[src/rtl/alu_seq_pkg.sv]
// Shared types for the ALU sequencer: state encoding, instruction field
// positions and the default ALU select width.
package alu_seq_pkg;

  typedef enum logic [2:0] {
    IDLE,
    LOAD_A,
    LOAD_B,
    EXEC,
    WRITE
  } state_t;

  localparam int OP_W_DEF = 4;
  localparam int IDX_W    = 4;

  localparam int OPC_LSB  = 12;
  localparam int DEST_LSB = 8;
  localparam int SRCA_LSB = 4;
  localparam int SRCB_LSB = 0;

  // True when a 4-bit register index names an existing register.
  function automatic logic idx_ok(input logic [IDX_W-1:0] idx, input int n);
    return int'(idx) < n;
  endfunction

endpackage

[src/rtl/reg_decode.sv]
// Register index to one-hot enable decoder; all outputs are low when
// i_en is low.
module reg_decode #(
  parameter int N     = 8,
  parameter int IDX_W = 4
) (
  input  logic [IDX_W-1:0] i_idx,
  input  logic             i_en,
  output logic [N-1:0]     o_onehot
);

  generate
    for (genvar gi = 0; gi < N; gi++) begin : g_dec
      assign o_onehot[gi] = i_en && (i_idx == IDX_W'(gi));
    end
  endgenerate

endmodule

[src/rtl/alu_sequencer.sv]
// Four-phase bus sequencer for one register-to-register ALU instruction.
// Optional macro ALU_SEQ_B_REUSE_EN skips LOAD_B when the B latch already holds srcB.
module alu_sequencer
  import alu_seq_pkg::*;
#(
  parameter int NUM_REGS = 8,
  parameter int OP_W     = OP_W_DEF
) (
  input  logic                clk,
  input  logic                reset,
  input  logic [15:0]         instr,
  input  logic                instr_valid,
  output logic                instr_ready,
  output logic [NUM_REGS-1:0] reg_out_en,
  output logic [NUM_REGS-1:0] reg_in_en,
  output logic                alu_a,
  output logic                alu_b,
  output logic [OP_W-1:0]     alu_sel,
  output logic                alu_in_en,
  output logic                alu_out_en,
  output logic                done,
  output logic                err
);

  state_t           r_state;
  logic [OP_W-1:0]  r_op;
  logic [IDX_W-1:0] r_dest;
  logic [IDX_W-1:0] r_src_a;
  logic [IDX_W-1:0] r_src_b;
  logic             r_err;

  logic [IDX_W-1:0] w_dest;
  logic [IDX_W-1:0] w_src_a;
  logic [IDX_W-1:0] w_src_b;
  logic             w_legal;
  logic             w_accept;
  logic             w_skip_b;
  logic [IDX_W-1:0] w_out_idx;

  assign w_dest   = instr[DEST_LSB +: IDX_W];
  assign w_src_a  = instr[SRCA_LSB +: IDX_W];
  assign w_src_b  = instr[SRCB_LSB +: IDX_W];
  assign w_legal  = idx_ok(w_dest, NUM_REGS) && idx_ok(w_src_a, NUM_REGS) &&
                    idx_ok(w_src_b, NUM_REGS);
  assign w_accept = (r_state == IDLE) && instr_valid && w_legal;

`ifdef ALU_SEQ_B_REUSE_EN
  logic [IDX_W-1:0] r_b_tag;
  logic             r_b_vld;
  logic             r_skip_b;

  // The B latch keeps its value until reloaded; the tag is invalidated when
  // the register it mirrors is overwritten.
  always_ff @(posedge clk) begin
    if (reset) begin
      r_b_tag  <= '0;
      r_b_vld  <= 1'b0;
      r_skip_b <= 1'b0;
    end else begin
      if (w_accept) begin
        r_skip_b <= r_b_vld && (w_src_b == r_b_tag);
      end
      if (r_state == LOAD_B) begin
        r_b_tag <= r_src_b;
        r_b_vld <= 1'b1;
      end else if ((r_state == WRITE) && (r_dest == r_b_tag)) begin
        r_b_vld <= 1'b0;
      end
    end
  end

  assign w_skip_b = r_skip_b;
`else
  assign w_skip_b = 1'b0;
`endif

  always_ff @(posedge clk) begin
    if (reset) begin
      r_state <= IDLE;
      r_op    <= '0;
      r_dest  <= '0;
      r_src_a <= '0;
      r_src_b <= '0;
      r_err   <= 1'b0;
    end else begin
      r_err <= 1'b0;
      case (r_state)
        IDLE: begin
          if (w_accept) begin
            r_op    <= OP_W'(instr[OPC_LSB +: 4]);
            r_dest  <= w_dest;
            r_src_a <= w_src_a;
            r_src_b <= w_src_b;
            r_state <= LOAD_A;
          end else if (instr_valid) begin
            r_err <= 1'b1;
          end
        end
        LOAD_A:  r_state <= w_skip_b ? EXEC : LOAD_B;
        LOAD_B:  r_state <= EXEC;
        EXEC:    r_state <= WRITE;
        WRITE:   r_state <= IDLE;
        default: r_state <= IDLE;
      endcase
    end
  end

  // Outputs decode only registered state, so instr never reaches them combinationally.
  assign w_out_idx   = (r_state == LOAD_B) ? r_src_b : r_src_a;
  assign instr_ready = (r_state == IDLE);
  assign alu_a       = (r_state == LOAD_A);
  assign alu_b       = (r_state == LOAD_B);
  assign alu_in_en   = (r_state == EXEC);
  assign alu_out_en  = (r_state == WRITE);
  assign done        = (r_state == WRITE);
  assign alu_sel     = r_op;
  assign err         = r_err;

  reg_decode #(.N(NUM_REGS), .IDX_W(IDX_W)) u_out_dec (
    .i_idx    (w_out_idx),
    .i_en     ((r_state == LOAD_A) || (r_state == LOAD_B)),
    .o_onehot (reg_out_en)
  );

  reg_decode #(.N(NUM_REGS), .IDX_W(IDX_W)) u_in_dec (
    .i_idx    (r_dest),
    .i_en     (r_state == WRITE),
    .o_onehot (reg_in_en)
  );

endmodule

[config.mk]
export PLATFORM = ihp-sg13g2
export DESIGN_NAME = alu_sequencer
export DESIGN_NICKNAME = d
export VERILOG_FILES = /design/src/rtl/alu_seq_pkg.sv /design/src/rtl/reg_decode.sv /design/src/rtl/alu_sequencer.sv
export SDC_FILE = /design/constraint.sdc
export NUM_CORES = 1
export LEC_CHECK = 0
export ABC_AREA = 1
export BUFFER_PORTS_ARGS = -buffer_cell sg13g2_buf_2
export CORE_AREA = 18 18 91 94
export CTS_CLUSTER_SIZE = 5
export DETAILED_ROUTE_END_ITERATION = 8
export DIE_AREA = 0 0 109 112
export GPL_TIMING_DRIVEN = 0
export PLACE_DENSITY_LB_ADDON = 0.05
export SYNTH_ARGS = -nofsm -noshare
export SYNTH_HDL_FRONTEND = slang
export SYNTH_SLANG_ARGS = --single-unit
export TNS_END_PERCENT = 20
[constraint.sdc]
create_clock -name clk -period 2.7 [get_ports clk]
set_clock_uncertainty 0.2 [all_clocks]
set_input_delay 0.27 -clock clk [delete_from_list [all_inputs] [get_ports clk]]
set_output_delay 0.27 -clock clk [all_outputs]
set_load 0.005 [all_outputs]
==> impl_results.md, run 1 <==
* Clock sink total at 20
* Max-fanout violation count at 0
* Reg clk slew, reported paths at ~0.04 ns
* Detailed-router iteration count before antenna repair at 4
* Port bufs at between 40 and 50
* Cell internal pwr at 544 µW
* Synthesized flop and latch total at 20
* Routed via count at 1226
* Routed Antenna Nets at 0
* Vias in the first global route at 1298
* Comb pwr share at between 10% and 20%
* Unrepaired setup endpoints after global routing: no
* Critical setup path kind: reg2out
* Register share of total power at slightly above 60%
* Rel. slew slack at about 91%
* Worst-path fanout max at 8
* Finish-stage setup viols at 0
* Crit. End Element: output port
* Drt drc at 0
* PostCTS Resize Cnt at 0
* Post-route cell area at approximately 3000 µm²
* Clk buf depth at 2
* Initial core utilization at around 43%
* Nets at 274
* WL per Instance at between 15 and 20 µm
* Avg Cell Area, Syn at approximately 13 µm²
* Final worst slack at 0.846 ns
* GRT Total Usage at 5.64%
* Largest cells by area after synthesis: dfrbpq_1, nand2_1, nand3_1
* # rows at 19
* Pwr/cell area at 236 nW/µm²
* First-pass GRT wire length at 7520 µm
* Post-CTS setup buffers at 0
* Post-synthesis sequential area ratio at a little over two fifths
* CP required at about 2.2 ns
* Final period util at just under 70%
* Die area at approximately 12000 µm²
* Yosys cell types at 19
* Largest net degree at the start of global routing at 9
* Worst skew pair latency at between 0.15 and 0.2 ns
* Net Switching at 144 µW
* DRT iter0 DRCs at between 50 and 60
* Post-Route Setup TNS at 0 ns
* Synth Instances at between 150 and 200
* CTS HTree Levels at 2
* Post-DP HPWL at 3910 µm
* Max Cap Viol at 0
* Clock network fraction of design power at 19.4%
* Sw Share at approximately a fifth
* Synth area leader: dfrbpq_1
* Gr ovfl total at 0
* Top-area cell type share of the netlist area at about 43%
* Hold_buf cts at 0
* Die W at roughly 110 µm
* Area growth from synthesis to layout at 29.7%
* Antenna violations before repair at 0
* Setup crit start kind: register
* Routed vias/inst at a little under 5
* CTS buffer count at 5
* Overall power at 688 µW
* Chip height at approximately 110 µm
* Tapcell count at 0
* Worst R2R Setup Slack at approximately 1.1 ns
* Lkg Pwr at 0.153 µW
* N_diodes at 0
* Post-Place Setup Slack at roughly 1.1 ns
* Status: finished clean
* Worst Hold Class: in2reg
* Arr. time, crit path at between 1 and 1.5 ns
* Routed wire length at 4560 µm
* Peak VDD IR at between 3 and 4 mV
* Post-place instance area at 2850 µm²
* Yosys warns at 1
* Share of layout cells above drive strength 1 at around 28%
* CTS tree: built
* Max-slew violations at 0
* Core area at about 5200 µm²
* Top-level port count at 46
* Fmax achieved at 539 MHz
* Worst-Margin Slew at 0.222 ns
* Minimum clock period at around 1.9 ns
* Final hold vios at 0
* Netlist Area Pre-Place at 2250 µm²
* Routability congestion estimate from global placement at between 0.5 and 0.6
* Clock root buffer: buf_4
-- registers in the layout, indices dropped and copies added (netlist names) --
signal and count:
alu_sel 4, err 1, r_src_a 4, r_src_b 4, r_state 3, r_dest 4
-- routing by layer --
layer / GRT usage [%] / vias to the layer above / part of all wire [%] / routed length [µm]
Metal1: - / 695 / - / -
Metal2: 14.9 / 513 / 57 / 2600
Metal5: 0 / - / 0 / 0
Metal3: 8.61 / 18 / 42 / 1910
Metal4: 0 / 0 / 1.2 / 54
-- per-stage QoR --
step | utilization (%) | instances | hold slack [ns]
after detailed placement | 54.8 | 248 | 0.0772
after CTS | 56.2 | 253 | 0.0324
after global placement | 53.8 | 241 | 0.0730
after global routing | 56.2 | 253 | 0.0315
final | 56.2 | 253 | 0.0359
after floorplan | - | 196 | 0.0564
-- cell type report --
| type | count | area [µm²] |
|---|---|---|
| flip-flops and latches | 20 | 980 |
| plain buffers | 6 | 78.0 |
| tie cells | 20 | 145 |
| repair buffers | 52 | 459 |
| fillers | 317 | 2280 |
| clock buffers | 5 | 72.6 |
| inverters | 33 | 187 |
| multi-input cells | 117 | 1000 |
-- worst paths after layout --
path / startpoint / end / cells past startpoint
setup / recovery: r_state[2]$_SDFFE_PP0P_ / reg_out_en[5] / 8
hold / removal: instr_valid / err$_SDFF_PP0_ / 3
setup reg to reg: r_state[2]$_SDFFE_PP0P_ / r_src_a[0]$_SDFFE_PP0P_ / 10
hold reg to reg: r_src_a[3]$_SDFFE_PP0P_ / r_src_a[3]$_SDFFE_PP0P_ / 2
-- cells in the final DEF (no fill, tap or decap), drive strengths merged --
master and count:
and2 1, nor3 15, nand2 32, nor2b 8, o21ai 1, nor2 35, dfrbpq 20, buf 63
nand3 24, nand2b 1, inv 33, tiehi 20
-- power by group through the flow --
stage / clock (µW) / sequential (µW) / combinational [µW]
floorplan: 0 / 430 / 82.8
global placement: 0 / 431 / 120
detailed placement: 0 / 431 / 129
CTS: 139 / 426 / 129
global route: 151 / 427 / 146
finish: 134 / 426 / 128
-- cell usage after synthesis --
library cell,number
nand2_1,30
dfrbpq_1,20
nor2_1,22
inv_2,1
buf_1,3
inv_4,1
nand2_2,2
and2_1,1
inv_1,31
buf_2,1
nand2b_1,1
buf_8,2
nand3_1,24
nor2b_1,8
nor3_1,14
nor3_2,1
tiehi,1
o21ai_1,1
nor2_2,13
-- cells by family (layout without fill, tap and decap cells) --
logic type	Yosys count	count (layout)	share of synthesized area, %
flops	20	20	43.5
buf+inv	39	96	11.8
compound gates	1	1	0.403
simple gates	116	116	44.0
other cells	1	20	0.322
-- worst max-delay path, cell delays in order (launching register included) --
cell	delay, ns
dfrbpq_1	0.19
nor2_2	0.08
buf_1	0.18
nand2_2	0.08
buf_1	0.15
o21ai_1	0.11
nand3_1	0.21
nor2b_1	0.10
buf_2	0.10
Power figures use the tool's default switching activity.
==> run 2, diff against run 1 <==
Clock period 2.7 ns to 1.9 ns, I/O delays scaled along.
==> run 2 against run 1 <==
  * Wire length grew 1.2%
  * Non-clock buffer count grew 4
  * Power grew 43%
  * Clock power grew 41%
  * Critical endpoint is now reg_out_en[4]
  * Worst hold slack gained 0.024 ns
==> impl_results.md, run 2 (synthesized netlist as in run 1, its figures left out) <==
* Routed Antenna Nets at 0 (unchanged)
* Minimum clock period at 1.73 ns
* CP required at 1.51 ns (-0.72 ns)
* Finish-stage setup viols at 0 (unchanged)
* Nets at 278 (+1.5%)
* CTS tree: built
* Max Cap Viol at 0 (unchanged)
* N_diodes at 0 (unchanged)
* Largest net degree at the start of global routing at 9 (unchanged)
* Final hold vios at 0 (unchanged)
* Critical setup path kind: reg2out
* Port bufs at 45 (unchanged)
* Pwr/cell area at 330 nW/µm² (+40%)
* Worst Hold Class: in2reg
* Most used cell, CP: buf_2
* Core area at 5210 µm² (unchanged)
* Antenna violations before repair at 0 (unchanged)
* Initial core utilization at 43.3% (unchanged)
* Max-fanout violation count at 0 (unchanged)
* Crit. End Element: output port
* Lkg Pwr at 0.150 µW (-2.2%)
* Routability congestion estimate from global placement at 0.514 (unchanged)
* Vias in the first global route at 1312 (+1.1%)
* Unrepaired setup endpoints after global routing: no
* Post-place instance area at 2850 µm² (unchanged)
* Detailed-router iteration count before antenna repair at 4 (unchanged)
* Clock root buffer: buf_4
* Clk buf depth at 2 (unchanged)
* Top-level port count at 46 (unchanged)
* Share of layout cells above drive strength 1 at 28.0% (-0.048 points)
* Post-Route Setup TNS at 0 ns (unchanged)
* Final period util at between 90% and 100%
* Slowest stage cell on the critical path: nand3_1
* CP delay by family, top: simple AND/OR/NAND/NOR gates
* Final worst slack at 0.171 ns (-0.675 ns)
* Worst-path fanout max at 8 (unchanged)
* # rows at 19 (unchanged)
* Die area at 12200 µm² (unchanged)
* Status: finished clean
* First-pass GRT wire length at 7600 µm (+1.1%)
* Post-DP HPWL at 3910 µm (unchanged)
* Clock sink total at 20 (unchanged)
* Chip height at 112 µm (unchanged)
* Worst-Margin Slew at 0.221 ns (-0.000320 ns)
* WP buf/inv at 3 (unchanged)
* Worst skew pair latency at 0.18 ns (about the same)
* Post-Place Setup Slack at 0.325 ns (-0.745 ns)
* DRT iter0 DRCs at 39 (-25%)
* Most frequent cells in the layout: buf_2, inv_1, nand2_1
* Gr ovfl total at 0 (unchanged)
* Die W at 109 µm (unchanged)
* Fmax achieved at approximately 580 MHz
* Routed wire length at 4610 µm (+1.2%)
* CTS buffer count at 5 (unchanged)
* CTS HTree Levels at 2 (unchanged)
* Post-route cell area at 2980 µm² (+2.0%)
* Routed vias/inst at 4.83 (-0.27%)
* Tapcell count at 0 (unchanged)
* GRT Total Usage at 5.70% (+0.059 points)
* Reg clk slew, reported paths at 0.04 ns (about the same)
* Most common cell after layout, fill and taps aside: buf_2
* Rel. slew slack at 91.2% (about the same)
* Area growth from synthesis to layout at 32.3%
* Core Util, Final at 57.3% (+1.1 points)
* Routed via count at 1242 (+1.3%)
* Arr. time, crit path at 1.34 ns (-0.04 ns)
* Critical Path, Cell by Cell: nor2_2 -> buf_2 -> nand2_2 -> buf_1 -> o21ai_1 -> nand3_1 -> nor2b_1 -> buf_2
* WL per Instance at 17.9 µm (-0.39%)
* Drt drc at 0 (unchanged)
* Peak VDD IR at 4.41 mV (+42%)
* Setup crit start kind: register
* CP peak stage delay at 0.22 ns (about the same)
* Max-slew violations at 0 (unchanged)
## run 2: changes by cell type in the layout (fill, tap and decap cells not counted)
cell	delta
buf_2	+1
dlygate4sd3_1	+3
## run 2: layout make-up
cell class	count	area, µm²
buffer	6	78.0
clock buffer	5	72.6
fill	317	2220
inverter	33	187
multi-input combinational	117	1000
sequential	20	980
tie	20	145
timing repair buffer	56	517
## run 2: layer usage
metal,vias to the layer above,track usage (%),routed length (µm)
Metal1,702,-,-
Metal2,519,15.1,2630
Metal3,21,8.64,1910
Metal4,0,0,71
Metal5,-,0,0
## run 2: worst paths after layout
check                                             start  slack (ns)                       to  cells after the start
worst min-delay path                           instr[0]        0.06  r_src_b[0]$_SDFFE_PP0P_                      5
worst max-delay path            r_state[2]$_SDFFE_PP0P_        0.17            reg_out_en[4]                      8
worst max register to register  r_state[2]$_SDFFE_PP0P_        0.23           err$_SDFF_PP0_                      9
worst min register to register  r_src_a[3]$_SDFFE_PP0P_        0.09  r_src_a[3]$_SDFFE_PP0P_                      2
## run 2: stage by stage
| step | instances | hold WS (ns) | power [µW] |
|---|---|---|---|
| after floorplan | 196 | 0.0481 | 729 |
| after global placement | 241 | 0.0730 | 783 |
| after detailed placement | 248 | 0.0772 | 795 |
| after CTS | 256 | 0.0565 | 991 |
| after global routing | 257 | 0.0576 | 1040 |
| final | 257 | 0.0598 | 985 |
## run 2: worst reg2reg max path, delay by kind of cell, from the launching register on
| family | cells | stage delay [ns] |
|---|---|---|
| buf+inv | 5 | 0.81 |
| simple gates | 4 | 0.35 |
| flops | 1 | 0.19 |
## run 2: what timing repair did
item,CTS,global route
hold buffers,3,0
setup buffers,0,1
gates resized for setup,0,1
endpoints found under the setup margin,0,9
endpoints found under the hold margin,5,0
## run 2: report_power, final
part           internal, µW  switching [µW]
clock                  96.7            92.1
sequential              596            10.2
combinational          87.4             103
==> run 3, diff against run 2 <==
Settings changed: SLEW_MARGIN set to 40.
Clock period 1.9 ns to 2.1 ns, I/O delays scaled along.
==> run 3 against run 2 <==
  * Sequential power is 9.6% lower
  * Non-clock buffer count is 1 lower
  * Wire length is 0.15% lower
  * Flip-flop and latch count stayed put
  * Highest routed layer unchanged
  * Worst hold slack better by 0.019 ns
  * Largest power group unchanged
==> impl_results.md, run 3 (synthesized netlist as in run 1, its figures left out) <==
* Status: finished clean
* Largest net degree at the start of global routing at 9 (unchanged)
* Routed vias/inst at 4.83 (about the same)
* Worst Hold Depth at 5 (unchanged)
* Tapcell count at 0 (unchanged)
* Final-layout fill cell count at 318 (+0.32%)
* Routed length on Metal4 at 54 µm (-24%)
* Chip height at 112 µm (unchanged)
* Worst Hold Class: in2reg
* Gr ovfl total at 0 (unchanged)
* CP peak stage delay at 0.38 ns (+0.16 ns)
* Post-CTS setup buffers at 0 (unchanged)
* Worst skew pair latency at 0.18 ns (about the same)
* Die W at 109 µm (unchanged)
* Metal3 wire length at 1920 µm (+0.31%)
* Crit. End Element: register
* R2r startpoint: r_state[2]$_SDFFE_PP0P_
* Post-place instance area at 2850 µm² (unchanged)
* Metal3 usage at 8.64% (unchanged)
* WL per Instance at 18.0 µm (+0.24%)
* Metal2 Track Usage GR at 15.1% (unchanged)
* Min-delay src: instr[0]
* GRT Total Usage at 5.70% (unchanged)
* Setup crit start kind: register
* Metal2 WL at 2630 µm (+0.19%)
* FF/Latch Area at 980 µm² (unchanged)
* Overall power at 889 µW (-9.8%)
* CP delay by family, top: buffers and inverters
* Pwr/cell area at 299 nW/µm² (-9.5%)
* Worst-path fanout max at 8 (unchanged)
* Clock sink total at 20 (unchanged)
* Vias in the first global route at 1312 (unchanged)
* Post-route cell area at 2970 µm² (-0.30%)
* First-pass GRT wire length at 7600 µm (unchanged)
* Final worst slack at 0.259 ns (+0.0889 ns)
* Share of layout cells above drive strength 1 at 27.7% (-0.28 points)
* CTS buffer count at 5 (unchanged)
* Clock root buffer: buf_4
* Hold Path End: r_src_b[0]$_SDFFE_PP0P_
* Top-level port count at 46 (unchanged)
* Die area at 12200 µm² (unchanged)
* Max-fanout violation count at 0 (unchanged)
* CTS tree: built
* Peak VDD IR at 3.99 mV (-9.5%)
* Most frequent cells in the layout: buf_2, inv_1, nand2_1
* Drt drc at 0 (unchanged)
* Critical path depth at 9 (+1)
* Rel. slew slack at 91.2% (about the same)
* Worst R2R Setup Slack at 0.26 ns (+0.03 ns)
* Lkg Pwr at 0.150 µW (+0.15%)
* Most common cell after layout, fill and taps aside: buf_2
* Core area at 5210 µm² (unchanged)
* Critical setup path kind: reg2reg
* Finish-stage setup viols at 0 (unchanged)
* # rows at 19 (unchanged)
* Max-slew violations at 0 (unchanged)
* Arr. time, crit path at 1.71 ns (+0.37 ns)
* Port bufs at 45 (unchanged)
* DRT iter0 DRCs at 51 (+31%)
* Worst-Margin Slew at 0.222 ns (+0.000272 ns)
* Routed Antenna Nets at 0 (unchanged)
* Unrepaired setup endpoints after global routing: no
* PostCTS Resize Cnt at 0 (unchanged)
* Post-DP HPWL at 3910 µm (unchanged)
* N_diodes at 0 (unchanged)
* Slowest stage cell on the critical path: dlygate4sd3_1
* Clk buf depth at 2 (unchanged)
* Routability congestion estimate from global placement at 0.514 (unchanged)
* GR peak layer: Metal2
* Final period util at 87.6%
* Post-Place Setup Slack at 0.525 ns (+0.200 ns)
* Detailed-router iteration count before antenna repair at 4 (unchanged)
* Minimum clock period at between 1.5 and 2 ns
* CTS HTree Levels at 2 (unchanged)
* Post-Route Setup TNS at 0 ns (unchanged)
* Critical R2R Capture: err$_SDFF_PP0_
* Nets at 277 (-0.36%)
* Fmax achieved at roughly 540 MHz
* Area growth from synthesis to layout at 31.9%
* Initial core utilization at 43.3% (unchanged)
* Area taken by multi-input logic gates at 1000 µm² (unchanged)
* Reg clk slew, reported paths at 0.04 ns (about the same)
* Max Cap Viol at 0 (unchanged)
* Critical Path, Cell by Cell: nor2_2 -> buf_1 -> inv_2 -> nor2_2 -> buf_8 -> buf_1 -> nand2b_1 -> nor3_1 -> dlygate4sd3_1
* Smallest hold slack at 0.0792 ns (+0.0194 ns)
* CP required at 1.97 ns (+0.46 ns)
* WP buf/inv at 5 (+2)
* Metal4 GRT Util at 0% (unchanged)
* Antenna violations before repair at 0 (unchanged)
* Routed via count at 1236 (-0.48%)
* Final hold vios at 0 (unchanged)
* Routed wire length at 4600 µm (-0.15%)
* R2R depth at 9 (unchanged)
-- run 3: how the worst max path moves through the flow --
stage	startpoint	to	slack, ns
CTS	r_state[2]$_SDFFE_PP0P_	err$_SDFF_PP0_	0.24
floorplan	r_state[1]$_SDFFE_PP0P_	reg_in_en[0]	0.90
detailed placement	r_state[2]$_SDFFE_PP0P_	r_dest[0]$_SDFFE_PP0P_	0.53
global route	r_state[2]$_SDFFE_PP0P_	err$_SDFF_PP0_	0.08
finish	r_state[2]$_SDFFE_PP0P_	err$_SDFF_PP0_	0.26
global placement	r_state[0]$_SDFFE_PP0P_	reg_out_en[1]	0.68
-- run 3: cell type report --
class,count,share of cell area [%]
buffer,6,2.63
clock buffer,5,2.44
inverter,33,6.29
multi-input combinational,117,33.7
sequential,20,33.0
tie,20,4.88
timing repair buffer,55,17.1
-- run 3: per-stage QoR --
stage / utilization [%] / cells
finish: 57.1 / 256
floorplan: - / 196
CTS: 57.1 / 256
detailed placement: 54.8 / 248
global route: 57.1 / 256
global placement: 53.8 / 241
-- run 3: routing by layer --
metal,vias up,share of wire [%]
Metal5,-,0
Metal4,0,1.2
Metal3,18,42
Metal2,517,57
Metal1,701,-
-- run 3: timing repair --
action                                 CTS  global route
hold buffers                             3             0
setup endpoints to repair                0             0
endpoints found under the hold margin    4             0
-- run 3: worst reg2reg max path: cells and delay by family, from the launching register on --
kind / cells / stage delay, ns
buffers and inverters: 5 / 0.90
DFF: 1 / 0.19
and+or+nand+nor: 4 / 0.43
-- run 3: where the power goes --
part	switching (µW)	internal, µW
clock	83.3	87.5
combinational	92.8	76.8
sequential	9.18	539
total	185	703
